--- src/rtl/vigilancia_scheduler.sv ---
// Camera-bank sequencer: rotates groups on a dwell timer and holds motion-alarmed groups on screen.
// Optional build macro VIGILANCIA_OPERATOR_ACK_EN adds an 'ack' input that gates leaving an alarm.
module vigilancia_scheduler #(
    parameter int NGROUPS        = 3,
    parameter int CAMS_PER_GROUP = 3,
    parameter int DWELL_CYCLES   = 4,
    parameter int ALARM_HOLD     = 8,
    parameter int GW             = (NGROUPS > 1) ? $clog2(NGROUPS) : 1
) (
    input  logic                              clk,
    input  logic                              reset,
    input  logic                              enable,
`ifdef VIGILANCIA_OPERATOR_ACK_EN
    input  logic                              ack,
`endif
    input  logic [NGROUPS*CAMS_PER_GROUP-1:0] motion,
    output logic [NGROUPS*CAMS_PER_GROUP-1:0] S,
    output logic [GW-1:0]                     group,
    output logic                              alarm,
    output logic [NGROUPS-1:0]                pending
);
    localparam int NCAMS = NGROUPS * CAMS_PER_GROUP;
    localparam int DW    = $clog2(DWELL_CYCLES) + 1;
    localparam int HW    = $clog2(ALARM_HOLD) + 1;
    localparam logic [GW-1:0] LAST_G     = GW'(NGROUPS - 1);
    localparam logic [DW-1:0] DWELL_LAST = DW'(DWELL_CYCLES - 1);
    localparam logic [HW-1:0] HOLD_LAST  = HW'(ALARM_HOLD - 1);

    typedef enum logic [1:0] {ST_IDLE = 2'd0, ST_SCAN = 2'd1, ST_ALARM = 2'd2} state_t;

    state_t             r_state, w_state_next;
    logic [NCAMS-1:0]   r_s, w_s_next;
    logic [GW-1:0]      r_group, w_group_next;
    logic               r_alarm, w_alarm_next;
    logic [NGROUPS-1:0] r_pending, w_pending_next;
    logic [DW-1:0]      r_dwell, w_dwell_next;
    logic [HW-1:0]      r_hold, w_hold_next;
    logic [GW-1:0]      r_last, w_last_next;
    logic [NGROUPS-1:0] w_req, w_own, w_cand, w_grant_oh;
    logic               w_found, w_release;
    logic [GW-1:0]      w_grant;

    function automatic logic [GW-1:0] next_group(input logic [GW-1:0] g);
        return (g == LAST_G) ? GW'(0) : g + GW'(1);
    endfunction

    function automatic logic [NGROUPS-1:0] group_onehot(input logic [GW-1:0] g);
        logic [NGROUPS-1:0] v;
        for (int i = 0; i < NGROUPS; i++) v[i] = (GW'(i) == g);
        return v;
    endfunction

    function automatic logic [NCAMS-1:0] group_mask(input logic [GW-1:0] g);
        logic [NCAMS-1:0] m;
        for (int c = 0; c < NCAMS; c++) m[c] = (GW'(c / CAMS_PER_GROUP) == g);
        return m;
    endfunction

    function automatic logic [NGROUPS-1:0] group_req(input logic [NCAMS-1:0] mot);
        logic [NGROUPS-1:0] r;
        for (int g = 0; g < NGROUPS; g++) r[g] = |mot[g*CAMS_PER_GROUP +: CAMS_PER_GROUP];
        return r;
    endfunction

    // Round-robin pick starting after 'last'; result is {found, index}.
    function automatic logic [GW:0] rr_pick(input logic [NGROUPS-1:0] reqv, input logic [GW-1:0] last);
        logic          found;
        logic [GW-1:0] idx, cand;
        found = 1'b0;
        idx   = GW'(0);
        cand  = last;
        for (int i = 0; i < NGROUPS; i++) begin
            cand  = next_group(cand);
            idx   = (!found && reqv[cand]) ? cand : idx;
            found = found | reqv[cand];
        end
        return {found, idx};
    endfunction

`ifdef VIGILANCIA_OPERATOR_ACK_EN
    assign w_release = ack;
`else
    assign w_release = 1'b1;
`endif

    // Next-state, counter, pending and arbitration logic.
    always_comb begin
        w_state_next   = r_state;
        w_group_next   = r_group;
        w_alarm_next   = r_alarm;
        w_pending_next = r_pending;
        w_dwell_next   = r_dwell;
        w_hold_next    = r_hold;
        w_last_next    = r_last;
        w_req          = group_req(motion);
        // The held group's own motion restarts the hold instead of queuing a request.
        w_own          = (r_state == ST_ALARM) ? group_onehot(r_group) : {NGROUPS{1'b0}};
        w_cand         = (r_pending | w_req) & ~w_own;
        {w_found, w_grant} = rr_pick(w_cand, r_last);
        w_grant_oh     = group_onehot(w_grant);
        if (!enable) begin
            w_state_next   = ST_IDLE;
            w_group_next   = GW'(0);
            w_alarm_next   = 1'b0;
            w_pending_next = {NGROUPS{1'b0}};
            w_dwell_next   = DW'(0);
            w_hold_next    = HW'(0);
        end else begin
            case (r_state)
                ST_IDLE: begin
                    w_state_next = ST_SCAN;
                    w_group_next = GW'(0);
                    w_dwell_next = DW'(0);
                end
                ST_SCAN: begin
                    if (w_found) begin
                        w_state_next   = ST_ALARM;
                        w_group_next   = w_grant;
                        w_last_next    = w_grant;
                        w_alarm_next   = 1'b1;
                        w_hold_next    = HW'(0);
                        w_dwell_next   = DW'(0);
                        w_pending_next = w_cand & ~w_grant_oh;
                    end else if (r_dwell == DWELL_LAST) begin
                        w_group_next = next_group(r_group);
                        w_dwell_next = DW'(0);
                    end else begin
                        w_dwell_next = r_dwell + DW'(1);
                    end
                end
                ST_ALARM: begin
                    w_pending_next = w_cand;
                    if (w_req[r_group]) begin
                        w_hold_next = HW'(0);
                    end else if (r_hold != HOLD_LAST) begin
                        w_hold_next = r_hold + HW'(1);
                    end else if (!w_release) begin
                        w_hold_next = HOLD_LAST;
                    end else if (w_found) begin
                        w_group_next   = w_grant;
                        w_last_next    = w_grant;
                        w_hold_next    = HW'(0);
                        w_pending_next = w_cand & ~w_grant_oh;
                    end else begin
                        w_state_next = ST_SCAN;
                        w_group_next = next_group(r_group);
                        w_dwell_next = DW'(0);
                        w_hold_next  = HW'(0);
                        w_alarm_next = 1'b0;
                    end
                end
                default: begin
                    w_state_next   = ST_IDLE;
                    w_group_next   = GW'(0);
                    w_alarm_next   = 1'b0;
                    w_pending_next = {NGROUPS{1'b0}};
                    w_dwell_next   = DW'(0);
                    w_hold_next    = HW'(0);
                end
            endcase
        end
        w_s_next = (w_state_next == ST_IDLE) ? {NCAMS{1'b0}} : group_mask(w_group_next);
    end

    // State and output registers.
    always_ff @(posedge clk or negedge reset) begin
        if (!reset) begin
            r_state   <= ST_IDLE;
            r_s       <= {NCAMS{1'b0}};
            r_group   <= GW'(0);
            r_alarm   <= 1'b0;
            r_pending <= {NGROUPS{1'b0}};
            r_dwell   <= DW'(0);
            r_hold    <= HW'(0);
            r_last    <= LAST_G;
        end else begin
            r_state   <= w_state_next;
            r_s       <= w_s_next;
            r_group   <= w_group_next;
            r_alarm   <= w_alarm_next;
            r_pending <= w_pending_next;
            r_dwell   <= w_dwell_next;
            r_hold    <= w_hold_next;
            r_last    <= w_last_next;
        end
    end

    assign S       = r_s;
    assign group   = r_group;
    assign alarm   = r_alarm;
    assign pending = r_pending;
endmodule
--- config.mk ---
export PLATFORM = asap7
export DESIGN_NAME = vigilancia_scheduler
export DESIGN_NICKNAME = d
export VERILOG_FILES = /design/src/rtl/vigilancia_scheduler.sv
export SDC_FILE = /design/constraint.sdc
export NUM_CORES = 1
export LEC_CHECK = 0
export BUFFER_PORTS_ARGS = -buffer_cell BUFx2_ASAP7_75t_R
export CORE_MARGIN = 3
export CORE_UTILIZATION = 60
export CORNER = BC
export CTS_CLUSTER_DIAMETER = 20
export DETAILED_ROUTE_END_ITERATION = 8
export PLACE_DENSITY = 0.86
export SLEW_MARGIN = 25
export SYNTH_ARGS = -nofsm -noshare
export SYNTH_HDL_FRONTEND = slang
export SYNTH_SLANG_ARGS = --single-unit
--- constraint.sdc ---
# times in ps, capacitances in fF
create_clock -name clk -period 360 [get_ports clk]
set_input_delay 72 -clock clk [delete_from_list [all_inputs] [get_ports clk]]
set_output_delay 72 -clock clk [all_outputs]
set_load 5 [all_outputs]
==> results.json <==
{
  "wl_per_cell_um": 1.970,
  "drc": 0,
  "holdBufCountCts": 0,
  "drt_iter0_drc": 20,
  "portBuffers": 26,
  "final-hold-violation-count": 0,
  "first_global_vias": 1505,
  "final_cell_mix": "BUFx2, INVx1, DFFASRHQNx1, TIEHIx1, NAND2x1",
  "crit_type": "flip-flop to flip-flop",
  "grt_overflow": 0,
  "maxCapViolations": 0,
  "vias": 1593,
  "rsz0062_at_grt": "false",
  "fp.dieW_um": 11.79,
  "placedCellCount": 232,
  "synth_largest_area_cell": "DFFASRHQNx1",
  "viasPerCell": 6.750,
  "crit_required_ps": 385,
  "arrival_ps": 292,
  "grt_pass1_wl_um": 742,
  "setup_viol": 0,
  "pin_count": 27,
  "yosys_warnings": 1,
  "cts_setup_buffers": 0,
  "whs_ps": 39.92,
  "drt_first_pass_iters": 4,
  "synth.avg_cell_area_um2": 0.1289,
  "final_common_cell": "BUFx2",
  "clock-sinks": 20,
  "fin_cells": 236,
  "fin_area_um2": 23.55,
  "ir_drop_uv": 5897,
  "drt_wl_total_um": 465,
  "path_clk_slew_ps": 27,
  "path_delay_family": "compound AO/OA/AOI/OAI gates",
  "seq_area_frac_synth_pct": 37.71,
  "fin_skew_ps": 2.835,
  "syn_to_final_growth_pct": 17.11,
  "synth.area.top_cells": "DFFASRHQNx1, NAND2x1, AO21x1, INVx1, AND2x2",
  "die_h_um": 11.79,
  "final_nets": 209,
  "min_period_ps": 267.3,
  "syn_area_um2": 20.11,
  "core-area_um2": 30.91,
  "ctsResizeCount": 0,
  "ctsLongestPathBuffers": 2,
  "fmax_mhz": 3741,
  "dpl.hpwl_um": 380.7,
  "synthFlopType": "DFFASRHQNx1",
  "cts_tree": "done",
  "slew_headroom_pct": 77.53,
  "ant_nets": 0,
  "powerDensity_nw_per_um2": 10540,
  "status": "finished, final reports clean",
  "ys_ff_latch": 20,
  "drive_gt1_share_pct": 30.10,
  "place_congestion": 0.4927,
  "start_util_pct": 65.05,
  "place_area_um2": 23.26,
  "crit_path_top_delay_cell": "DFFASRHQNx1",
  "grt_max_degree": 21,
  "max_stage_delay_ps": 71,
  "fin_setup_tns_ps": 0,
  "path_buf_inv": 1,
  "fin_crit_sh_pct": 74.25,
  "yosys.area.top_type_share_pct": 37.71,
  "path_cells": "INVx1 > OR4x1 > AND2x2 > AO32x2 > AO221x1 > AO21x2 > NOR2x1",
  "dr.max_layer_used": "M5",
  "dieArea_um2": 139.0,
  "rows": 20,
  "leakagePower_nw": 11.62,
  "htreeDepth": 1,
  "numCtsBuffers": 3,
  "endpoint_kind": "flip-flop",
  "path_max_fanout": 12,
  "ys_types": 33,
  "m4WireLength_um": 66,
  "synthArstFlopShare_pct": 100.0,
  "wl_m2_um": 151,
  "clock_latency_ps": 36,
  "synth_cells": 156,
  "antenna_cells": 0,
  "wl_m3_um": 223,
  "cts_root_buf": "BUFx2",
  "grt_usage_pct": 4.141,
  "hold_class": "input pin to asynchronous set/reset pin",
  "worstMarginPinSlew_ps": 71.92,
  "start_kind": "flip-flop",
  "drv_slew": 0
}
## worst register-to-register path, stage by stage, from the launching register on
cell and delay, ps:
DFFASRHQNx1 71, INVx1 35, OR4x1 39, AND2x2 19, AO32x2 33, AO221x1 27, AO21x2 23, NOR2x1 9
## cells by family after synthesis
group	share of synthesized area, %
other cells	0.2175
simple gates	30.17
compound gates	22.55
flops	37.71
buf+inv	9.355
## Yosys cell counts (2+ instances only)
cell type,count
NOR2x1,10
AO221x1,2
OR4x1,6
BUFx2,7
AND4x1,5
AND3x1,6
DFFASRHQNx1,20
AOI211x1,3
AO32x1,5
OR2x2,5
AOI21x1,5
AND2x2,10
INVx1,21
INVx2,2
AND2x4,2
OR3x1,6
NAND2x1,13
AO21x1,11
OA21x2,3
## stage by stage
stage               worst slack [ps]  util (%)  power [mW]
floorplan                      127.1         -      0.1869
global placement               104.6     75.24      0.2063
detailed placement             99.51     75.24      0.2082
CTS                            98.11     76.18      0.2481
global route                   86.35     76.18      0.2563
finish                         92.69     76.18      0.2482
## worst paths after layout
check                           startpoint        end  slack (ps)  cells after the start
worst min-delay path                 reset  r_hold[2]          40                      1
worst min register to register       alarm      alarm          43                      1
worst max-delay path            r_state[0]       S[5]          93                      7
max in group asynchronous            reset  r_last[1]         284                      1
worst max register to register  r_state[0]       S[5]          93                      7
min in group clk                     alarm      alarm          43                      1
## state kept, by name, summed over array words and instances, names as in the netlist
name     flops
S            3
alarm        1
group        2
pending      3
r_dwell      3
r_hold       4
r_last       2
r_state      2
## metal layers
layer | vias up | track usage [%]
M1 | 598 | -
M2 | 827 | 8.615
M3 | 144 | 8.343
M4 | 24 | 1.587
M5 | 0 | 1.611
M6 | 0 | 0
M7 | - | 0
## area by class of cell
| cell class | instances | area, um2 |
|---|---|---|
| tie cells | 20 | 0.8748 |
| flip-flops and latches | 20 | 7.582 |
| clock buffers | 3 | 0.2187 |
| repair buffers | 26 | 1.895 |
| fillers | 162 | 7.363 |
| multi-input cells | 102 | 10.60 |
| clock inverters | 1 | 0.07290 |
| inverters | 24 | 1.137 |
| well taps | 40 | 1.166 |
## power by group
part | internal (mW) | switching [mW]
clock network | 0.0130 | 0.0283
registers | 0.0743 | 0.0160
logic | 0.0479 | 0.0688
Note: power is estimated with default switching activity, not from simulation.
